<file path="src/rtl/vc_fifo_bank.sv">
// ---------------------------------------------------------------------------
// vc_fifo_bank
// Bank of NUM_VC independent virtual-channel FIFOs sharing one write port and
// one read port. Each port names its channel every cycle. Every VC keeps its
// own pointers, occupancy count, threshold flags and sticky error bits.
//
// Ports
//   clk, reset        rising-edge clock, asynchronous active-low reset
//   init              operational enable; 0 = requests ignored, FIFO state held
//   wr_enable/wr_vc   push request and target channel, data_in = push data
//   rd_enable/rd_vc   pop request and source channel
//   umbral_full       almost-full threshold (count >= DEPTH - umbral_full)
//   umbral_empty      almost-empty threshold (count <= umbral_empty)
//   clr_err           clears every sticky error bit
//   data_out          registered pop data, one cycle after the accepted pop
//   valid_out         data_out holds a popped entry this cycle
//   full, empty, almost_full, almost_empty   per-VC occupancy flags
//   overflow_err      sticky per VC: a push to a full VC was dropped
//   underflow_err     sticky per VC: a pop hit an empty VC
// ---------------------------------------------------------------------------
module vc_fifo_bank #(
    parameter int DATA_WIDTH = 6,
    parameter int ADDR_WIDTH = 4,
    parameter int NUM_VC     = 2,
    parameter int VC_W       = 1
) (
    input  logic                  clk,
    input  logic                  reset,
    input  logic                  init,
    input  logic                  wr_enable,
    input  logic [VC_W-1:0]       wr_vc,
    input  logic [DATA_WIDTH-1:0] data_in,
    input  logic                  rd_enable,
    input  logic [VC_W-1:0]       rd_vc,
    input  logic [ADDR_WIDTH-1:0] umbral_full,
    input  logic [ADDR_WIDTH-1:0] umbral_empty,
    input  logic                  clr_err,
    output logic [DATA_WIDTH-1:0] data_out,
    output logic                  valid_out,
    output logic [NUM_VC-1:0]     full,
    output logic [NUM_VC-1:0]     empty,
    output logic [NUM_VC-1:0]     almost_full,
    output logic [NUM_VC-1:0]     almost_empty,
    output logic [NUM_VC-1:0]     overflow_err,
    output logic [NUM_VC-1:0]     underflow_err
);

    localparam int                DEPTH     = 1 << ADDR_WIDTH;
    localparam logic [ADDR_WIDTH:0] DEPTH_CNT = (ADDR_WIDTH + 1)'(DEPTH);

    logic [DATA_WIDTH-1:0] mem    [NUM_VC][DEPTH];
    logic [ADDR_WIDTH-1:0] wr_ptr [NUM_VC];
    logic [ADDR_WIDTH-1:0] rd_ptr [NUM_VC];
    logic [ADDR_WIDTH:0]   count  [NUM_VC];

    logic wr_hit, rd_hit, pop_ok, push_ok, same_vc_pop, wr_is_full, rd_is_empty;
    logic [NUM_VC-1:0] push_sel, pop_sel, ovf_sel, udf_sel;

    // Request qualification. A full VC still accepts a push when the same
    // cycle pops that VC, since the freed slot is the one being written.
    always_comb begin
        // NOTE: every always_comb output gets a default first so no path can
        // leave it unassigned and infer a latch.
        push_sel    = '0;
        pop_sel     = '0;
        ovf_sel     = '0;
        udf_sel     = '0;
        wr_hit      = init && wr_enable && (int'(wr_vc) < NUM_VC);
        rd_hit      = init && rd_enable && (int'(rd_vc) < NUM_VC);
        rd_is_empty = rd_hit && (count[rd_vc] == '0);
        pop_ok      = rd_hit && (count[rd_vc] != '0);
        same_vc_pop = pop_ok && (rd_vc == wr_vc);
        wr_is_full  = wr_hit && (count[wr_vc] == DEPTH_CNT);
        push_ok     = wr_hit && (!wr_is_full || same_vc_pop);
        for (int v = 0; v < NUM_VC; v++) begin
            push_sel[v] = push_ok && (int'(wr_vc) == v);
            pop_sel[v]  = pop_ok && (int'(rd_vc) == v);
            ovf_sel[v]  = wr_is_full && !same_vc_pop && (int'(wr_vc) == v);
            udf_sel[v]  = rd_is_empty && (int'(rd_vc) == v);
        end
    end

    // Occupancy flags straight from the registered counts.
    always_comb begin
        full         = '0;
        empty        = '0;
        almost_full  = '0;
        almost_empty = '0;
        for (int v = 0; v < NUM_VC; v++) begin
            full[v]         = (count[v] == DEPTH_CNT);
            empty[v]        = (count[v] == '0);
            almost_full[v]  = (count[v] >= (DEPTH_CNT - {1'b0, umbral_full}));
            almost_empty[v] = (count[v] <= {1'b0, umbral_empty});
        end
    end

    // NOTE: storage has no reset; pointers and counts alone define which
    // entries are live, so the array maps onto plain RAM.
    always_ff @(posedge clk) begin
        if (push_ok) begin
            mem[wr_vc][wr_ptr[wr_vc]] <= data_in;
        end
    end

    // NOTE: all sequential state uses non-blocking assignments so every
    // register samples pre-edge values regardless of statement order.
    always_ff @(posedge clk or negedge reset) begin
        if (!reset) begin
            for (int v = 0; v < NUM_VC; v++) begin
                wr_ptr[v] <= '0;
                rd_ptr[v] <= '0;
                count[v]  <= '0;
            end
            data_out      <= '0;
            valid_out     <= 1'b0;
            overflow_err  <= '0;
            underflow_err <= '0;
        end else begin
            for (int v = 0; v < NUM_VC; v++) begin
                if (push_sel[v]) wr_ptr[v] <= wr_ptr[v] + 1'b1;
                if (pop_sel[v])  rd_ptr[v] <= rd_ptr[v] + 1'b1;
                case ({push_sel[v], pop_sel[v]})
                    2'b10:   count[v] <= count[v] + 1'b1;
                    2'b01:   count[v] <= count[v] - 1'b1;
                    default: count[v] <= count[v];
                endcase
                // A new error event in the same cycle as clr_err wins.
                if (ovf_sel[v])                overflow_err[v] <= 1'b1;
                else if (init && clr_err)      overflow_err[v] <= 1'b0;
                if (udf_sel[v])                underflow_err[v] <= 1'b1;
                else if (init && clr_err)      underflow_err[v] <= 1'b0;
            end
            // valid_out is a one-cycle strobe per accepted pop; an empty pop
            // never forwards same-cycle write data.
            if (pop_ok) begin
                data_out  <= mem[rd_vc][rd_ptr[rd_vc]];
                valid_out <= 1'b1;
            end else begin
                data_out  <= '0;
                valid_out <= 1'b0;
            end
        end
    end

endmodule

</file>
<file path="config.mk">
export PLATFORM = asap7
export DESIGN_NAME = vc_fifo_bank
export DESIGN_NICKNAME = d
export VERILOG_FILES = /design/src/rtl/vc_fifo_bank.sv
export SDC_FILE = /design/constraint.sdc
export NUM_CORES = 1
export LEC_CHECK = 0
export BUFFER_PORTS_ARGS = -buffer_cell BUFx2_ASAP7_75t_R
export CAP_MARGIN = 20
export CORE_ASPECT_RATIO = 2
export CORE_MARGIN = 1.2
export CORE_UTILIZATION = 50
export CORNER = TC
export DETAILED_ROUTE_END_ITERATION = 12
export GPL_TIMING_DRIVEN = 0
export HOLD_SLACK_MARGIN = 6.0
export PLACE_DENSITY = 0.73
export SYNTH_ARGS = -nofsm -noshare
export SYNTH_HDL_FRONTEND = slang
export SYNTH_SLANG_ARGS = --single-unit
export TNS_END_PERCENT = 5
</file>
<file path="constraint.sdc">
# times in ps, capacitances in fF
create_clock -name clk -period 820 [get_ports clk]
set_input_delay 41 -clock clk [delete_from_list [all_inputs] [get_ports clk]]
set_output_delay 41 -clock clk [all_outputs]
set_load 10 [all_outputs]
</file>
==> impl.org, run 1 <==
** Layout
- Registers take about 70 sq um.
- Top library cells by usage in the layout, fill and taps aside :: 270 x NAND2x1, 192 x DFFHQNx1, 184 x OA21x2
- At the end of the flow the core is filled with cells to 55.5%.
- Fraction of final layout cells with drive strength greater than 1 :: approximately a third
- Number of antenna cells inserted :: 0
- Final Net Count :: 1412
- Fill cells in the final layout number between 1500 and 2000.
- Area of combinational cells with multiple inputs :: roughly 86 sq um
- Most common library cell in the layout ignoring fill and taps :: NAND2x1
- Compared with the post-synthesis result, the final layout area differs by 9.45%.
- Non-filler cells, final :: 1582

** Placed design
- RD Place Congestion :: ~0.66
- Number of port buffers :: 38
- The HPWL after detailed placement is around 3.2 mm.
- Cell Count Post-Placement :: between 1500 and 2000

** Routing
- Via/cell ratio :: 7.55
- In this run, the number of DRC markers left after iteration 0 of detailed routing was around 240.
- Detailed-routing iteration count for the pre-antenna-repair pass :: 4
- Wire length per cell after detailed routing :: 2.66 um
- Across all layers, the routed design uses 11900 vias.
- Number of remaining DRC errors :: 0
- The detail route stage leaves a number of antenna-violating nets equal to 0.
- After detailed routing, the total wire length is between 4 and 5 mm.

** Global route
- For this run, global-route usage on M2 was measured as 21.2%.
- Number of global-route vias before repair :: 10900
- Total gr overflow :: 0
- Global routing used ~1.5% of the available M4 tracks.
- Grt peak-use layer :: M3
- Aggregate global-route resource usage :: 11.6%
- Entering global routing, the biggest net connects 27 pins.
- Global-route M3 utilization :: about 29%
- The first global-routing pass estimated 6.15 mm of wire.

** Timing
- Setup repair after global routing missed its margin :: no
- Achievable Freq :: between 2 and 2.5 GHz
- The number of pins with negative max-slew slack in the final report was 0.
- Clock skew on the completed layout was measured at roughly 7.9 ps.
- The final-report hold violation count came to 0.
- Final-layout setup total negative slack :: 0 ps
- Tightest Pin Transition :: roughly 110 ps
- The worst pin sits at a relative slew slack of roughly 64%.
- The final critical path takes up between 50% and 60% of the cycle.
- Setup violation total in the final timing report :: 0
- Post-route minimum period :: 492 ps

** Clock network
- Clock tree from TritonCTS :: built
- Number of CTS-inserted buffers :: 13
- CTS hold repair buffers :: 15
- Clock Pin Slew Worst Setup and Hold Paths :: between 15 and 20 ps
- In this run the number of H-tree levels came out at 1.
- Once the clock tree was built, the setup fixing pass inserted 0 buffers.
- Total of cells resized after clock tree synthesis :: 0
- Clock tree sinks :: approximately 230
- The tree is rooted in a BUFx8.
- Clock Latency Late Sink :: around 84 ps
- The clock passes through at most 3 buffers.

** Die
- Placeable Area :: 331 sq um
- Top Ports :: 41
- Vertical die dimension :: approximately 28 um
- Horizontal extent of the die :: roughly 15 um
- Die area :: 434 sq um
- Once the floorplan was initialized, standard cells occupied 50.7% of the core.
- In this run the core area contains 95 standard-cell rows.

** Yosys
- Asr flop ratio synth :: between 10% and 20%
- Gate count after technology mapping :: 1282
- For this run, the register share of the synthesized area comes to a little over two fifths.
- For this run, the number of Yosys warnings is 1.
- The synthesized design spends more area on one cell type than any other, namely DFFHQNx1.
- Mean Syn Cell Area :: around 0.13 sq um
- Counting flops and latches in the post-synthesis netlist gives 229.
- Post-Syn Area :: 168 sq um
- Synthesis instantiated 40 different standard cells from the library.
- In the synthesized netlist the dominant register cell turns out to be DFFHQNx1.
- Cells taking the most area after synthesis :: DFFHQNx1 33%, NAND2x1 14%, OA21x2 11%, DFFASRHQNx1 8.4%, AO21x1 4.0%
- Area share of the largest cell type after synthesis :: between 30% and 40%

** Pwr
- Summed over all cells, the static leakage comes to 156 nW.
- Total power divided by cell area :: ~8800 nW/um^2
- Across the VDD grid, the largest voltage drop is slightly above 0.002 V.
- Post-layout total power :: between 1.5 and 2 mW

** Setup path
- In this design, the stage delay of the slowest critical-path cell is 85 ps.
- Broken down by cell family, the worst path's largest delay share belongs to simple AND/OR/NAND/NOR gates.
- The worst setup path is launched from a register.
- Slowest cell on the critical path :: DFFASRHQNx1
- Critical Setup Path Class :: register to register
- Along the worst path, the maximum fanout reaches 10.
- Buffer and inverter count on the worst path :: 2
- Req. time, crit path :: 890 ps
- STA puts the critical path data arrival time at 561 ps.
- STA classifies the critical path endpoint as a register.
- CP most frequent cell :: FAx1
- List of cells traversed by the critical path :: AND5x2 > OR3x1 > BUFx6f > AOI211x1 > NOR2x1 > FAx1 > INVx1 > FAx1 > OA211x2 > AO21x1 > XNOR2x2

** Run
- Count of max-cap constraint violations :: 0

** Worst hold path
- The worst hold path belongs to the class primary input to register.

** Run status
- Outcome :: complete, no violations
-- cell families (layout without fill, tap and decap cells) --
family	count (synthesis)	in the layout	share of synthesized area, %
buf+inv	197	271	7.23
simple gates	448	448	23.9
compound gates	375	375	24.0
other cells	1	37	0.0261
flops	229	229	41.7
fa+ha+maj	12	12	1.11
xor+xnor	20	20	1.93
-- cells in the mapped netlist, types with 2 or more instances --
cell type      n
NAND2x1      270
DFFHQNx1     192
OA21x2       184
INVx1         99
AO21x1        77
BUFx2         67
OR3x1         66
OA211x2       40
DFFASRHQNx1   37
NOR2x1        35
BUFx3         23
OR4x1         19
AND3x1        18
AO33x2        18
AND2x2        16
XNOR2x2       15
OR2x2         14
AOI22x1       13
AO32x1        12
OAI21x1       10
MAJx2          8
AO22x2         6
AOI21x1        6
AOI211x1       4
FAx1           4
AND4x1         3
BUFx4f         3
BUFx6f         3
OAI22x1        3
XOR2x2         3
AND5x2         2
INVx2          2
OR5x1          2
XNOR2x1        2
-- path summary, 6_finish.rpt --
| kind | to | slack (ps) | from | cells past startpoint |
|---|---|---|---|---|
| min reg2reg | mem[1][87] | 65 | mem[1][87] | 2 |
| min in group asynchronous | rd_ptr[6] | 17 | reset | 4 |
| max in group asynchronous | rd_ptr[7] | 707 | reset | 5 |
| max reg2reg | count[8] | 328 | count[8] | 11 |
| max | count[8] | 328 | count[8] | 11 |
| min | overflow_err[0] | 14 | wr_vc | 4 |
-- worst min-delay path, stage by stage --
cell,delay [ps]
BUFx3,19
INVx2,9
BUFx6f,20
AO32x1,24
-- routing by layer --
layer / share of wire (%) / wire length, um
M2: 31 / 1320
M4: 6.4 / 268
M3: 59 / 2470
M5: 3.4 / 145
M6: 0 / 0
M7: 0 / 0
-- state kept, by name (all words and copies together), names as in the netlist --
signal and cells:
underflow_err 2, rd_ptr 8, data_out 6, mem 192
wr_ptr 8, count 10, valid_out 1, overflow_err 2
-- final cells by class --
cell class | count | area share (%)
clock buffers | 17 | 2.30
inverters | 101 | 2.42
plain buffers | 96 | 4.19
repair buffers | 53 | 2.10
well taps | 190 | 3.02
tie cells | 37 | 0.882
multi-input cells | 855 | 46.6
clock inverters | 4 | 0.349
flip-flops and latches | 229 | 38.1
-- stage by stage --
step / hold slack [ps] / setup slack [ps] / area [sq um]
floorplan: 19.8 / 348 / 169
global placement: 64.2 / 338 / 178
detailed placement: 64.6 / 336 / 178
CTS: 12.3 / 333 / 184
global route: 12.8 / 311 / 184
finish: 14.0 / 328 / 184
-- power breakdown --
part | leakage, nW | switching [mW] | internal (mW) | total, mW
clock | 7.08 | 0.120 | 0.111 | 0.231
combinational | 99.8 | 0.319 | 0.340 | 0.660
sequential | 49.0 | 0.129 | 0.594 | 0.723
total | 156 | 0.568 | 1.05 | 1.61
(Power assumes the default switching activity.)
==> run 2: changes to the inputs <==
Settings changed: PLACE_DENSITY 0.73 to 0.75.
Clock period 820 ps to 410 ps, I/O delays scaled along.
==> run 2 against run 1 <==
Compared with the run above: routed wire length rose by 1.9%; worst setup slack got worse by 320 ps; global-route usage rose by 0.20 points; sequential share of layout area fell by 0.54 points; critical path type unchanged; critical endpoint is now count[3].
==> impl.org, run 2 (synthesis results as in run 1) <==
** Global route
- In the global route stage, overall resource usage came out at around an eighth.
- Number of global-route vias before repair :: around 11000
- After global routing the overflow that remains totals 0.
- The first global-routing pass estimated 6.28 mm of wire.
- Entering global routing, the biggest net connects 38 pins.

** Timing
- The number of pins with negative max-slew slack in the final report was 0.
- The final-report hold violation count came to 0.
- Setup violation total in the final timing report :: 0
- The worst pin sits at a relative slew slack of approximately 36%.
- Post-route minimum period :: between 400 and 500 ps
- Timing would allow up to 2.49 GHz.
- For the pin with the worst max-slew slack, the measured transition is slightly above 200 ps.
- Worst setup skew after layout :: 8.15 ps
- Setup repair after global routing could not meet its margin everywhere.
- Dividing the final minimum period by the clock period gives 98.1%.

** Routing
- After detailed routing, the average wire length per cell comes to 2.66 um.
- The routed design has about 4.3 mm of wire.
- The final route contains around 12000 vias.
- Via/cell ratio :: roughly 7.5
- Iter 0 DRT Violations :: approximately 220
- Number of remaining DRC errors :: 0
- Count of nets left with antenna violations after detail routing :: 0
- Detailed-routing iteration count for the pre-antenna-repair pass :: 6

** Clock network
- Clock Latency Late Sink :: 83 ps
- TritonCTS built the clock tree.
- CTS max path bufs :: 3
- The tree built by TritonCTS fans out to between 200 and 250 sinks.
- In this run the number of H-tree levels came out at 1.
- After clock tree synthesis, the repair step resized 0 gates.
- Number of CTS-inserted buffers :: 13
- Cell at the root of the clock tree :: BUFx8
- After clock tree synthesis, the clock-pin slew on the worst setup and hold paths is 22 ps.

** Die
- The floorplan has 95 rows.
- Vertical die dimension :: approximately 28 um
- Placeable Area :: around 330 sq um
- Top Ports :: 41
- Measured along the x axis, the die boundary spans 15.4 um.
- Starting utilization of the core area :: slightly above 50%
- The floorplan step defined a die boundary enclosing ~430 sq um.

** Run
- Count of max-cap constraint violations :: 0

** Placed design
- During placement, the flow inserted port buffers numbering 38.
- The congestion estimate from routability-driven global placement came to ~0.66.
- DP Wirelength :: ~3.2 mm
- Once placement finished, the instance area stood at 178 sq um.

** Pwr
- Static Leakage :: about 160 nW
- Largest voltage drop on the vdd net :: around 0.0042 V
- The completed layout was analyzed and its total power is between 3 and 4 mW.
- Total power divided by cell area :: 17600 nW/um^2

** Layout
- After filler insertion, the fill cell instance count of the layout stands at 1727.
- Post-route standard cell area excluding fillers :: ~190 sq um
- Most common library cell in the layout ignoring fill and taps :: NAND2x1
- Fraction of final layout cells with drive strength greater than 1 :: between 30% and 40%
- The area growth from synthesis to layout is 11.0%.
- Top library cells by usage in the layout, fill and taps aside :: 270 x NAND2x1, 192 x DFFHQNx1, 184 x OA21x2
- For this run, the share of the core covered by cells in the final layout is between 50% and 60%.
- Number of antenna cells inserted :: 0
- Final Net Count :: ~1400
- Largest register FFs :: 192

** Worst hold path
- Classification of the worst-slack hold path :: primary input to register

** Setup path
- Req. time, crit path :: roughly 480 ps
- At the worst endpoint, the arrival time is roughly 470 ps.
- In this run the worst setup path terminates at count[3].
- STA classifies the critical path startpoint as a register.
- In this run the critical register-to-register path is captured at count[3].
- Crit. Startpoint :: count[3]
- For the worst flop-to-flop path, the logic depth is 9.
- Along the worst path, the maximum fanout reaches 6.
- Slack of the worst reg-to-reg path :: between 7 and 8 ps
- STA classifies the critical path endpoint as a register.
- The critical path is of the register to register type.
- Worst R2R Start :: count[3]

** Run status
- Outcome :: complete, no violations
==> run 2: area by class of cell <==
| class | count | area [sq um] | share of cell area, % |
|---|---|---|---|
| buffer | 96 | 7.68 | 4.13 |
| timing repair buffer | 83 | 6.31 | 3.39 |
| clock buffer | 17 | 4.33 | 2.33 |
| inverter | 101 | 4.45 | 2.39 |
| tie | 37 | 1.62 | 0.869 |
| clock inverter | 4 | 0.744 | 0.399 |
| multi-input combinational | 855 | 85.6 | 45.9 |
| tap | 190 | 5.54 | 2.97 |
| sequential | 229 | 70.0 | 37.6 |
==> run 2: routing by layer <==
layer | global-route usage (%) | vias up | routed length, um
M1 | - | 4544 | -
M7 | 0 | - | 0
M3 | 29.9 | 629 | 2540
M6 | 0 | 0 | 0
M2 | 21.8 | 6820 | 1320
M5 | 3.03 | 0 | 154
M4 | 1.22 | 81 | 279
==> run 2: worst min path at each step <==
stage	slack, ps	endpoint	start	cells past startpoint
after floorplan	-0.7	count[0]	reset	0
after global placement	55	overflow_err[0]	reset	1
after detailed placement	55	overflow_err[0]	reset	1
after CTS	6	mem[0][72]	data_in[0]	4
after global routing	7	mem[0][73]	data_in[1]	4
final	6	mem[0][76]	data_in[4]	4
==> run 2: metrics by stage <==
stage / instances / setup WS (ps) / hold WS, ps / setup TNS [ps]
2_1_floorplan: 1318 / -56.5 / -0.663 / -125
3_5_place_dp: 1546 / -60.4 / 55.2 / -137
3_3_place_gp: 1546 / -53.7 / 54.6 / -123
5_1_grt: 1612 / -4.46 / 6.54 / -5.09
4_1_cts: 1601 / 0.452 / 6.12 / 0
6_report: 1612 / 7.80 / 6.43 / 0
==> run 2: repair_timing <==
item | CTS | global route
setup buffers | 7 | 11
pin swaps | 2 | 8
hold endpoints to repair | 57 | 0
hold buffers | 27 | 0
endpoints found under the setup margin | 3 | 3
==> run 2: worst max-delay path, stage by stage (launching register included) <==
cell	delay, ps
DFFASRHQNx1	78
AND5x2	57
OR3x1	43
NOR2x1	37
FAx1	37
INVx1	22
FAx1	33
AND3x1	34
AO21x1	19
XNOR2x2	24
==> run 2: power breakdown <==
part	switching [mW]	total, mW	leakage [nW]	internal [mW]
logic	0.661	1.37	103	0.704
clock network	0.242	0.471	7.45	0.230
registers	0.244	1.43	49.0	1.19
total	1.15	3.27	159	2.12
==> run 3: changes to the inputs <==
Settings changed: CELL_PAD_IN_SITES_DETAIL_PLACEMENT set to 0, CELL_PAD_IN_SITES_GLOBAL_PLACEMENT set to 1, CORE_UTILIZATION 50 to 45, PLACE_DENSITY 0.75 to 0.82.
==> run 3 against run 2 <==
Compared with the run above: sequential cell count unchanged; cell count increased by 0.56%; via count decreased by 0.64%; critical path type unchanged; highest routed layer unchanged.
==> impl.org, run 3 (synthesis results as in run 1) <==
** Routing
- Overall via count from detail_route :: about 12000
- Via/cell ratio :: around 7.4
- After detailed routing, the number of remaining DRC violations is 0.
- M2 Wirelength :: ~1.4 mm
- The count of nets left with antenna violations once routing finished came out at 0.
- The routed design uses 2.61 mm of M3 wire.
- Wire length per cell after detailed routing :: ~2.7 um
- In the detailed route, the total length drawn on M4 is approximately 280 um.
- Detailed-routing iteration count for the pre-antenna-repair pass :: 4
- Final WL :: approximately 4.4 mm
- For this block, the initial DRC count from the detailed router was about 270.

** Setup path
- Slowest cell on the critical path :: DFFASRHQNx1
- CP Data Arrival Time :: around 460 ps
- Req. time, crit path :: ~470 ps
- Kind of end point of the critical path :: register
- Critical path launch point type :: register
- Delay-heaviest family, CP :: compound AO/OA/AOI/OAI gates
- CP most frequent cell :: FAx1
- Critical Setup Path Class :: register to register
- Largest stage delay, worst path :: between 70 and 80 ps
- Largest fanout on the critical path :: 4
- List of cells traversed by the critical path :: BUFx3 > AND4x1 > AND2x2 > AOI211x1 > NOR2x1 > FAx1 > INVx1 > FAx1 > OA211x2 > AO21x1 > XNOR2x2
- The number of buffers and inverters on the critical path is 2.

** Global route
- The first global-routing pass estimated between 6 and 7 mm of wire.
- In the global route stage, M4 resource usage came out at 1.39%.
- Grt peak-use layer :: M3
- Global routing used around 28% of the available M3 tracks.
- Number of global-route vias before repair :: ~11000
- In the global route stage, overall resource usage came out at 10.9%.
- For this run the aggregate overflow at the end of global routing stands at 0.
- Entering global routing, the biggest net connects 38 pins.
- Global routing consumed, on the M2 layer, 19.9% of the routing resources.

** Clock network
- The root buffer cell chosen for the clock tree is BUFx8.
- CTS max path bufs :: 3
- At the later pin of the worst-skew pair, clock insertion delay measures roughly 82 ps.
- The number of clock buffers added by TritonCTS is 13.
- Clock Pin Slew Worst Setup and Hold Paths :: ~19 ps
- Clock tree from TritonCTS :: built
- In this run the number of H-tree levels came out at 1.
- For this design, the sink count on the clock tree is ~230.

** Pwr
- Static Leakage :: 158 nW
- Total power divided by cell area :: about 17000 nW/um^2
- In this run switching power makes up between 30% and 40% of total power.
- The design draws about 3.3 mW.
- Sequential cells account for 44.5% of the total power.
- Net switching power figure :: 1.15 mW
- Logic gate share of total power :: 42.0%
- Int Pwr :: approximately 2.1 mW
- Largest voltage drop on the vdd net :: ~0.0048 V
- Clock Power Share :: approximately 14%

** Run
- Count of max-cap constraint violations :: 0

** Layout
- The top cell types in the final layout, fill and taps aside, are 270 x NAND2x1, 192 x DFFHQNx1, 184 x OA21x2.
- Most common library cell in the layout ignoring fill and taps :: NAND2x1
- After routing the design area is ~190 sq um.
- The filler cells instantiated in the layout total ~1900.
- Largest register FFs :: between 150 and 200
- Fraction of final layout cells with drive strength greater than 1 :: between 30% and 40%
- The net count of the finished layout is 1441.
- The number of antenna diodes in the final layout is 0.
- From synthesis to final layout, the design area changed by 10.8%.

** Die
- The die is between 20 and 30 um tall.
- Die area :: between 400 and 500 sq um
- Pin placement for this block handled ~40 I/O pins.
- Horizontal extent of the die :: approximately 16 um
- Placement Rows :: 100
- The initial utilization of the core area, before any placement, comes to between 40% and 50%.
- Placeable Area :: between 300 and 400 sq um

** Timing
- In this run the tightest slew margin relative to its limit is 43.6%.
- Post-route minimum period :: about 400 ps
- The final-report hold violation count was 0.
- The number of pins with negative max-slew slack in the final report is 0.
- Achievable Freq :: 2.51 GHz
- Setup violations remaining at the end of the flow were counted as 0.
- Worst setup skew after layout :: about 8.4 ps
- In the finished design, the share of the clock period the worst path needs comes to a little over nine tenths.
- For the pin with the worst max-slew slack, the measured transition is ~180 ps.

** Placed design
- Summing all placed instances gives a cell area of about 180 sq um.
- Detailed placement ended at an HPWL of around 3.4 mm.
- RD Place Congestion :: roughly 0.64
- Port buffering added 38 buffers.

** Run status
- The flow ran to the end, and the final reports show no timing, DRC or antenna violations.

** Worst hold path
- Classification of the worst-slack hold path :: primary input to register
[run 3: cell types whose count changed in the layout (fill, tap and decap cells not counted)]
cell	previous run	this run
INVx4	1	0
BUFx3	41	39
BUFx2	133	135
OR3x2	0	1
BUFx10	2	0
INVx3	1	3
INVx5	0	2
INVx8	1	0
CKINVDCx16	1	0
OR3x1	66	65
[run 3: timing repair]
action                                  4_1_cts  5_1_grt
endpoints found under the setup margin        5        1
pin swaps                                     5        6
resized for setup                             1        0
setup buffers                                 8        8
hold buffers                                 28        0
hold endpoints to repair                     54        0
[run 3: per-stage QoR]
step | setup TNS (ps) | instances | utilization (%) | hold WS [ps] | setup WS, ps
CTS | 0 | 1613 | 50.4 | 6.23 | 1.06
finish | 0 | 1621 | 50.6 | 8.72 | 11.9
global placement | -159 | 1556 | 48.4 | 53.8 | -68.0
detailed placement | -168 | 1556 | 48.4 | 55.0 | -69.6
global route | -1.72 | 1621 | 50.6 | 6.03 | -1.72
floorplan | -125 | 1318 | - | -0.663 | -56.5
[run 3: final timing paths]
path | startpoint | to | slack (ps) | cells after the start
setup / recovery | count[5] | count[8] | 12 | 11
max in group asynchronous | reset | valid_out | 349 | 4
hold / removal | data_in[4] | mem[0][76] | 9 | 4
setup reg to reg | count[5] | count[8] | 12 | 11
hold reg to reg | mem[0][65] | mem[0][65] | 66 | 2
min in group asynchronous | reset | overflow_err[1] | 12 | 4
[run 3: final cells by class]
cell class	count	area (sq um)	share of cell area, %
clock inverters	5	0.423	0.228
flip-flops and latches	229	70.0	37.7
plain buffers	96	7.68	4.14
multi-input cells	855	85.6	46.1
clock buffers	16	3.99	2.15
repair buffers	82	6.21	3.34
tie cells	37	1.62	0.871
inverters	101	4.45	2.39
well taps	200	5.83	3.14
[run 3: power by group through the flow]
stage | clock network [mW] | logic, mW | registers [mW]
after floorplan | 0 | 1.13 | 1.44
after global placement | 0 | 1.30 | 1.48
after detailed placement | 0 | 1.31 | 1.48
after CTS | 0.441 | 1.34 | 1.45
after global routing | 0.458 | 1.41 | 1.46
final | 0.440 | 1.37 | 1.44
[run 3: per-layer routing]
layer,vias up,share of wire (%)
M5,0,3.6
M2,6763,31
M7,-,0
M1,4543,-
M6,0,0
M3,599,59
M4,92,6.4
[run 3: worst min-delay path, delay by kind of cell]
family,cells,cell delay [ps]
AOI/OAI and AO/OA,1,17
buffers and inverters,2,38
and+or+nand+nor,1,29
